File: config.mk
export PLATFORM = ihp-sg13g2
export DESIGN_NAME = roc_encoder
export DESIGN_NICKNAME = d
export VERILOG_FILES = /design/src/rtl/roc_encoder_pkg.sv /design/src/rtl/roc_level_prio_enc.sv /design/src/rtl/roc_encoder.sv
export SDC_FILE = /design/constraint.sdc
export NUM_CORES = 2
export LEC_CHECK = 0
export BUFFER_PORTS_ARGS = -buffer_cell sg13g2_buf_4
export CORE_MARGIN = 22
export CORE_UTILIZATION = 35
export CTS_CLUSTER_SIZE = 8
export DETAILED_ROUTE_END_ITERATION = 6
export GPL_ROUTABILITY_DRIVEN = 0
export PLACE_DENSITY = 0.61
export SETUP_SLACK_MARGIN = 0.4
export SLEW_MARGIN = 0
export SYNTH_ARGS = -nofsm -noshare
export SYNTH_HDL_FRONTEND = slang
export SYNTH_HIERARCHICAL = 1
export SYNTH_SLANG_ARGS = --single-unit
File: constraint.sdc
create_clock -name CLK -period 7.84 [get_ports CLK]
set_clock_uncertainty 0.1 [all_clocks]
set_input_delay 1.176 -clock CLK [delete_from_list [all_inputs] [get_ports CLK]]
set_output_delay 1.176 -clock CLK [all_outputs]
set_load 0.005 [all_outputs]
File: src/rtl/roc_encoder_pkg.sv
// rtl/roc_encoder_pkg.sv - shared sizes and FSM encoding for the rank-order-coding encoder
//
// Default image geometry and the encoder state type. The package is imported
// by the level priority encoder and by the top level.
package pa_SnnAccelerator;

    localparam int PIXEL_BITS = 8;
    localparam int IMAGE_SIZE = 256;
    localparam int M          = 8;
    localparam int NUM_LEVELS = 2**PIXEL_BITS;

    typedef enum logic [2:0] {
        LOAD,
        SEEK,
        SCAN,
        SETUP,
        WAIT_ACK_HI,
        WAIT_ACK_LO,
        FINISH
    } roc_state_t;

endpackage

File: src/rtl/roc_level_prio_enc.sv
// rtl/roc_level_prio_enc.sv - finds the highest populated pixel level strictly below a ceiling
//
// Ports:
//   bitmap  : one bit per pixel level, set when the image holds that level
//   ceiling : exclusive upper bound; 2**LVL_BITS searches the whole bitmap
//   found   : a populated level below the ceiling exists
//   level   : highest such level (0 when found is low)
module roc_level_prio_enc
    import pa_SnnAccelerator::*;
#(
    parameter int LVL_BITS = PIXEL_BITS
) (
    input  logic [2**LVL_BITS-1:0] bitmap,
    input  logic [LVL_BITS:0]      ceiling,
    output logic                   found,
    output logic [LVL_BITS-1:0]    level
);

    // Ascending scan: the last qualifying bit written wins, giving the highest level.
    always_comb begin
        found = 1'b0;
        level = '0;
        for (int i = 0; i < 2**LVL_BITS; i++) begin
            if (bitmap[i] && ((LVL_BITS+1)'(i) < ceiling)) begin
                found = 1'b1;
                level = LVL_BITS'(i);
            end
        end
    end

endmodule

File: src/rtl/roc_encoder.sv
// rtl/roc_encoder.sv - buffers one image and emits AER events brightest-first, ties by index
//
// Ports:
//   CLK, RST           : clock, asynchronous active-low reset
//   PIX_DATA/VALID/READY : pixel stream, pixels in index order
//   THR_LEVEL          : minimum emitted level, captured with pixel 0
//   AER_ADDR/REQ/ACK   : 4-phase AER output; ACK is asynchronous to CLK
//   BUSY               : image loaded or being encoded
//   DONE               : one-cycle pulse after the last handshake of an image
//   EVT_COUNT          : events emitted for the current image
module roc_encoder #(
    parameter int         PIXEL_BITS = pa_SnnAccelerator::PIXEL_BITS,
    parameter int         IMAGE_SIZE = pa_SnnAccelerator::IMAGE_SIZE,
    parameter int         M          = pa_SnnAccelerator::M,
    parameter logic [1:0] EVT_TYPE   = 2'b00,
    parameter int         ADDR_SETUP = 2
) (
    input  logic                  CLK,
    input  logic                  RST,
    input  logic [PIXEL_BITS-1:0] PIX_DATA,
    input  logic                  PIX_VALID,
    output logic                  PIX_READY,
    input  logic [PIXEL_BITS-1:0] THR_LEVEL,
    output logic [M+1:0]          AER_ADDR,
    output logic                  AER_REQ,
    input  logic                  AER_ACK,
    output logic                  BUSY,
    output logic                  DONE,
    output logic [M:0]            EVT_COUNT
);
    import pa_SnnAccelerator::*;

    localparam int           LEVELS   = 2**PIXEL_BITS;
    localparam int           SW       = (ADDR_SETUP > 1) ? $clog2(ADDR_SETUP) : 1;
    localparam logic [M-1:0] LAST_IDX = M'(IMAGE_SIZE-1);

    roc_state_t            state, state_nx;
    logic                  ack_m, ack_s;
    logic [PIXEL_BITS-1:0] pix_buf [IMAGE_SIZE];
    logic [LEVELS-1:0]     bitmap;
    logic [M-1:0]          wr_idx, rd_idx;
    logic [PIXEL_BITS-1:0] thr;
    logic [PIXEL_BITS:0]   cur_level;
    logic [SW-1:0]         setup_cnt;
    logic                  enc_found;
    logic [PIXEL_BITS-1:0] enc_level;
    logic                  pix_acc, hit, seek_go, setup_done;

    roc_level_prio_enc #(.LVL_BITS(PIXEL_BITS)) u_prio (
        .bitmap  (bitmap),
        .ceiling (cur_level),
        .found   (enc_found),
        .level   (enc_level)
    );

    assign PIX_READY  = (state == LOAD);
    assign pix_acc    = PIX_VALID && (state == LOAD);
    assign hit        = ({1'b0, pix_buf[rd_idx]} == cur_level);
    // Level 0 is a "dark" pixel and never produces an event, whatever the threshold.
    assign seek_go    = enc_found && (enc_level >= thr) && (enc_level != '0);
    assign setup_done = (setup_cnt == SW'(ADDR_SETUP-1));

    always_ff @(posedge CLK or negedge RST) begin
        if (!RST) state <= LOAD;
        else      state <= state_nx;
    end

    always_comb begin
        state_nx = state;
        case (state)
            LOAD:        if (pix_acc && (wr_idx == LAST_IDX)) state_nx = SEEK;
            SEEK:        state_nx = seek_go ? SCAN : FINISH;
            SCAN: begin
                if (hit)                       state_nx = SETUP;
                else if (rd_idx == LAST_IDX)   state_nx = SEEK;
            end
            SETUP:       if (setup_done) state_nx = WAIT_ACK_HI;
            WAIT_ACK_HI: if (ack_s)      state_nx = WAIT_ACK_LO;
            WAIT_ACK_LO: if (!ack_s)     state_nx = (rd_idx == LAST_IDX) ? SEEK : SCAN;
            FINISH:      state_nx = LOAD;
            default:     state_nx = LOAD;
        endcase
    end

    // Pixel store carries no reset: its contents are always rewritten before use.
    always_ff @(posedge CLK) begin
        if (pix_acc) pix_buf[wr_idx] <= PIX_DATA;
    end

    always_ff @(posedge CLK or negedge RST) begin
        if (!RST) begin
            ack_m     <= 1'b0;
            ack_s     <= 1'b0;
            bitmap    <= '0;
            wr_idx    <= '0;
            rd_idx    <= '0;
            thr       <= '0;
            cur_level <= '0;
            setup_cnt <= '0;
            AER_ADDR  <= '0;
            AER_REQ   <= 1'b0;
            BUSY      <= 1'b0;
            DONE      <= 1'b0;
            EVT_COUNT <= '0;
        end else begin
            ack_m <= AER_ACK;
            ack_s <= ack_m;
            DONE  <= 1'b0;
            case (state)
                LOAD: if (pix_acc) begin
                    bitmap[PIX_DATA] <= 1'b1;
                    wr_idx <= (wr_idx == LAST_IDX) ? '0 : wr_idx + 1'b1;
                    if (wr_idx == '0) begin
                        thr       <= THR_LEVEL;
                        BUSY      <= 1'b1;
                        EVT_COUNT <= '0;
                    end
                    if (wr_idx == LAST_IDX) cur_level <= (PIXEL_BITS+1)'(LEVELS);
                end
                SEEK: begin
                    if (seek_go) begin
                        cur_level <= {1'b0, enc_level};
                        rd_idx    <= '0;
                    end else begin
                        BUSY <= 1'b0;
                        DONE <= 1'b1;
                    end
                end
                SCAN: begin
                    if (hit) begin
                        AER_ADDR  <= {EVT_TYPE, rd_idx};
                        setup_cnt <= '0;
                    end else if (rd_idx != LAST_IDX) begin
                        rd_idx <= rd_idx + 1'b1;
                    end
                end
                SETUP: begin
                    if (setup_done) AER_REQ   <= 1'b1;
                    else            setup_cnt <= setup_cnt + 1'b1;
                end
                WAIT_ACK_HI: if (ack_s) begin
                    AER_REQ   <= 1'b0;
                    EVT_COUNT <= EVT_COUNT + 1'b1;
                end
                WAIT_ACK_LO: if (!ack_s && (rd_idx != LAST_IDX)) rd_idx <= rd_idx + 1'b1;
                FINISH:      bitmap <= '0;
                default:     ;
            endcase
        end
    end

endmodule
Word-level counts from Yosys, hierarchy flattened:

Memory sizes are Yosys's and may differ from the RTL's.
Cells that the tools add are included.

* $add $sub $neg: 4
* multipliers: 0
* divide/modulo/power cells: 0
* $lt $le $gt $ge: 259
* equal/unequal tests: 24
* shift-type cells: 0
* mux-type cells: 552
* bitwise operators: 1
* reductions and logical operators: 283

Operators by type and width (number)
* < comparator 8 x 9 -> 1 bit (first input constant): 128
* 2-to-1 mux 8 bit: 133
* < comparator 7 x 9 -> 1 bit (first input constant): 64
* one-hot mux 256 bit (2 select lines): 1
* 2-to-1 mux 7 bit: 64
* < comparator 6 x 9 -> 1 bit (first input constant): 32
* 2-to-1 mux 1 bit: 269
* logical AND 1 bit: 262
* 2-to-1 mux 256 bit: 1
* bitwise OR 256 bit: 1
* 2-to-1 mux 6 bit: 32
* < comparator 5 x 9 -> 1 bit (first input constant): 16
* 2-to-1 mux 5 bit: 16
* < comparator 4 x 9 -> 1 bit (first input constant): 8
* 2-to-1 mux 9 bit: 6
* < comparator 3 x 9 -> 1 bit (first input constant): 4
* one-hot mux 9 bit (2 select lines): 2
* 2-to-1 mux 3 bit: 11
* 2-to-1 mux 4 bit: 8
* one-hot mux 8 bit (3 select lines): 1
* < comparator 1 x 9 -> 1 bit (first input constant): 2
* < comparator 2 x 9 -> 1 bit (first input constant): 2
* inequality test 2 bit (second input constant): 9
* one-hot mux 3 bit (6 select lines): 1
* 27 further kinds: 50

* flip-flop bits (word level): 315
* latch bits: 0
* bits in writable memories: 2048
* bits in read-only memories: 0
* input bits: 20
* logic and storage cells: 1138
* memories: 1

Memory list
* pix_buf: depth 256, width 8, rd ports 1, clocked after memory_dff 0, write ports 1, line roc_encoder.sv:39 `logic [PIXEL_BITS-1:0] pix_buf [IMAGE_SIZE];`

Longest topological paths before layout:

* depth in word-level cells: 262
* mapped depth: 31
* depth with buffers taken out: 21

Modules after synthesis:

The synthesis kept the hierarchy.

Modules (own cells, without submodules)
* roc_encoder: instances 1, cells each 8286, area each 202885.6 um2, sequential area each 115760.5 um2
* roc_level_prio_enc: instances 1, cells each 1672, area each 16649.0 um2, sequential area each 0.0 um2

Least setup slack after synthesis:

Ideal clock, no wire load.

* kind: reg2reg
* start: register cur_level[3]
* end: register rd_idx[1]
* arrival: 3.070 ns
* slack: 4.545 ns
* stages on the path, launching flop included: 29
* cells stage by stage: dfrbpq_1 > buf_16 > buf_16 > buf_16 > nor3_2 > buf_8 > nand4_1 > and3_1 > a221oi_1 > nand4_1 > nor4_2 > nand3_1 > nor4_2 > nand4_1 > nand2_1 > nor2b_1 > a21oi_1 > o21ai_1 > o21ai_1 > nand3_1 > a221oi_1 > buf_1 > nand4_1 > a21oi_1 > buf_2 > nor2b_1 > buf_2 > a221oi_1 > o21ai_1

* word-level cells in the longest chain between the ends: 262

RTL lines
* start: declaration: line roc_encoder.sv:43 `logic [PIXEL_BITS:0] cur_level;`
* start signal: assignment: line roc_encoder.sv:118 `if (wr_idx == LAST_IDX) cur_level <= (PIXEL_BITS+1)'(LEVELS);`
* start signal: assignment: line roc_encoder.sv:122 `cur_level <= {1'b0, enc_level};`
* < comparator 1 x 9 -> 1 bit: line roc_level_prio_enc.sv:24 `if (bitmap[i] && ((LVL_BITS+1)'(i) < ceiling)) begin`
* logical AND 1 bit: line roc_level_prio_enc.sv:24
* 2-to-1 mux 1 bit: line roc_level_prio_enc.sv:24
* 2-to-1 mux 2 bit (2 in series): line roc_level_prio_enc.sv:24
* 2-to-1 mux 3 bit (4 in series): line roc_level_prio_enc.sv:24
* 2-to-1 mux 4 bit (8 in series): line roc_level_prio_enc.sv:24
* 2-to-1 mux 5 bit (16 in series): line roc_level_prio_enc.sv:24
* 2-to-1 mux 6 bit (32 in series): line roc_level_prio_enc.sv:24
* 2-to-1 mux 7 bit (64 in series): line roc_level_prio_enc.sv:24
* 2-to-1 mux 8 bit (127 in series): line roc_level_prio_enc.sv:24
* 2-to-1 mux 8 bit *: line roc_level_prio_enc.sv:24
* net enc_level[0]: line roc_encoder.sv:46 `logic [PIXEL_BITS-1:0] enc_level;`
* greater-or-equal comparator 8 bit: line roc_encoder.sv:60 `assign seek_go = enc_found && (enc_level >= thr) && (enc_level != '0);`
* logical AND 1 bit: line roc_encoder.sv:60
* logical AND 1 bit *: line roc_encoder.sv:60
* inequality test 2 bit (no source line) *
* AND reduction 5 bit (no source line) *
* end signal: assignment: line roc_encoder.sv:134 `rd_idx <= rd_idx + 1'b1;`
* end signal: assignment: line roc_encoder.sv:145 `WAIT_ACK_LO: if (!ack_s && (rd_idx != LAST_IDX)) rd_idx <= rd_idx + 1'b1;`
* end: declaration: line roc_encoder.sv:41 `logic [M-1:0] wr_idx, rd_idx;`

The timed path passes the listed nets; every way through them passes the cells marked *.
A chain may end at the register's enable or synchronous reset.

Final worst setup path:

* start: register cur_level[6]
* end: register rd_idx[4]

The elaborated chain is that of the path after synthesis.

==> results.cfg <==
[sta]
worst_hold_slack_ps = 180
post-route-min-period_ps = 5880
period_share = 0.750
slew_viol_final = 0
max_freq_ghz = 0.170
setup_viol = 0
worstMarginPinSlew_ps = 1940
rsz0062_at_grt = no
slew_headroom = 0.226
drv_fanout = 4
tns_ps = 0
hold_viol = 0

[routing]
drt_iter0_drc = 6134
vias_per_cell = 6.84
wl_per_cell_um = 46.3
vias = 83963
wl_um = 568000
postRouteAntennaNets = 0
dr.pass1.iters = 5
drc = 0

[place]
port_buffers = 40
dp_hpwl_um = 431000

[worst_setup_path]
crit_arrival_ps = 6160
crit_required_ps = 8120
critPathCaptureType = flop
r2r_slack_ps = 1960
worstSetupPathType = reg2reg
crit_path_max_incr_delay_ps = 500
cp-start-kind = flop
slowest_stage = a21oi_1
path_max_fanout = 8

[status]
status = finished with violations
violations = fanout limit

[cts]
cts_tree = built
cts_buffers = 365
postCtsHoldBufs = 0
cts.sinks = 2363
cts_max_path_buffers = 4
path_clk_slew_ps = 30
post-cts-setup-buffers = 0
htreeDepth = 6
cts-root-buf = buf_16
postCtsResizedCells = 0
insertion_delay_ps = 510

[floorplanning]
fp.dieH_um = 836
die_w_um = 836
start_util = 0.351
nWellTaps = 0
core_area_mm2 = 0.625
ioPinCount = 43
rows = 209
die_area_mm2 = 0.699

[cells_and_area]
syn_to_final_growth_pct = 12.2
final_nets = 12274
layout-drive-gt1-share = 0.0406
nFillCells = 36996
finish.utilization = 0.394
diodes = 0

[synth]
ys_top_cells_by_count = dfrbpq_1, mux2_1, nor2_1
ys_types = 42
synth_ff_type = dfrbpq_1
synth_area_leaders = dfrbpq_1, mux2_1, mux4_1
synth_top_area_cell = dfrbpq_1
ys_seq_area_frac = 0.527
ys_seq_elements = 2363
ys.warnings.count = 4
postSynthAreaPerCell_um2 = 22.0
netlist_instances = 9958
synth_top_area_share = 0.527
synth.cell_area_mm2 = 0.220

[power_and_ir_drop]
peakVddDrop_mv = 5.52
power_density_mw_per_mm2 = 129
leakagePower_nw = 25100
p_total_mw = 31.9

[global_route]
grt_pass1_vias = 85557
overflow = 0
grt_use_total = 0.100
grt_pass1_wl_um = 783000
grt_max_degree = 17
antenna_found_initial = 8

[min_path]
hp-class = reg2reg

[job]
cap_violations = 0
==> cells by family (layout without fill, tap and decap cells) <==
kind of cell	after synthesis	after routing	synth area share
multiplexers	2708	2708	0.255
flip-flops	2363	2363	0.527
AND/OR/NAND/NOR	2179	2179	0.0861
AO/OA/AOI/OAI	1381	1381	0.0644
buffers and inverters	1316	1588	0.0664
XOR/XNOR	9	9	0.000595
other	2	2050	0.0000661
==> layout by cell type (no fill, tap or decap), drive strengths merged, types with 116 or more instances in the layout <==
cell and count:
dfrbpq 2363, mux2 2363, tiehi 2048, buf 1470, nor2 763, a21oi 535
o21ai 418, nand2 374, mux4 345, nand2b 177, nand3 169, a221oi 166
a22oi 158, and2 146, inv 118, nand4 116
==> through the flow <==
step	setup WS, ps	instances	cell area [um^2]
2_1_floorplan	4550	12006	234000
6_report	1960	12278	246000
5_1_grt	1800	12278	246000
3_5_place_dp	2250	11887	229000
4_1_cts	2250	12278	246000
3_3_place_gp	2110	11887	229000
==> flip-flops by register name, summed over array words and instances, names as in the netlist, 3 cells and up <==
name	cells
AER_ADDR	8
EVT_COUNT	9
bitmap	256
cur_level	9
pix_buf	2048
rd_idx	8
state	3
thr	8
wr_idx	8
==> power breakdown <==
part / internal, mW / total [mW] / switching [mW]
clock network: 7.20 / 11.1 / 3.86
logic: 1.04 / 2.72 / 1.68
registers: 17.7 / 18.0 / 0.381
total: 25.9 / 31.9 / 5.92
==> critical path, delay by kind of cell, from the launching register on <==
family / cells / cell delay [ps]
buf+inv: 5 / 1010
simple gates: 10 / 2290
flops: 1 / 420
compound gates: 10 / 1920
==> path summary, 6_finish.rpt <==
check	startpoint	endpoint	cells after the start
worst min-delay path	ack_m	ack_s	0
worst max register to register	cur_level[6]	rd_idx[4]	25
max in group asynchronous	RST	bitmap[27]	9
min in group asynchronous	RST	bitmap[149]	1
worst max-delay path	cur_level[6]	rd_idx[4]	25
worst min register to register	ack_m	ack_s	0
==> per-layer routing <==
metal	track usage	vias to the layer above	routed length [um]
Metal2	0.222	40325	263000
Metal1	-	40257	-
Metal3	0.175	3165	271000
Metal4	0.00698	216	29800
Metal5	0.00151	-	3730
==> cell type report <==
type	count	area, um^2	share of cell area
clock buffer	389	17600	0.0716
clock inverter	2	16.3	0.0000663
inverter	116	642	0.00261
multi-input combinational	6277	89200	0.362
sequential	2363	116000	0.470
tie	2050	14900	0.0604
timing repair buffer	1081	8150	0.0331
Note: power is estimated with default switching activity, not from simulation.
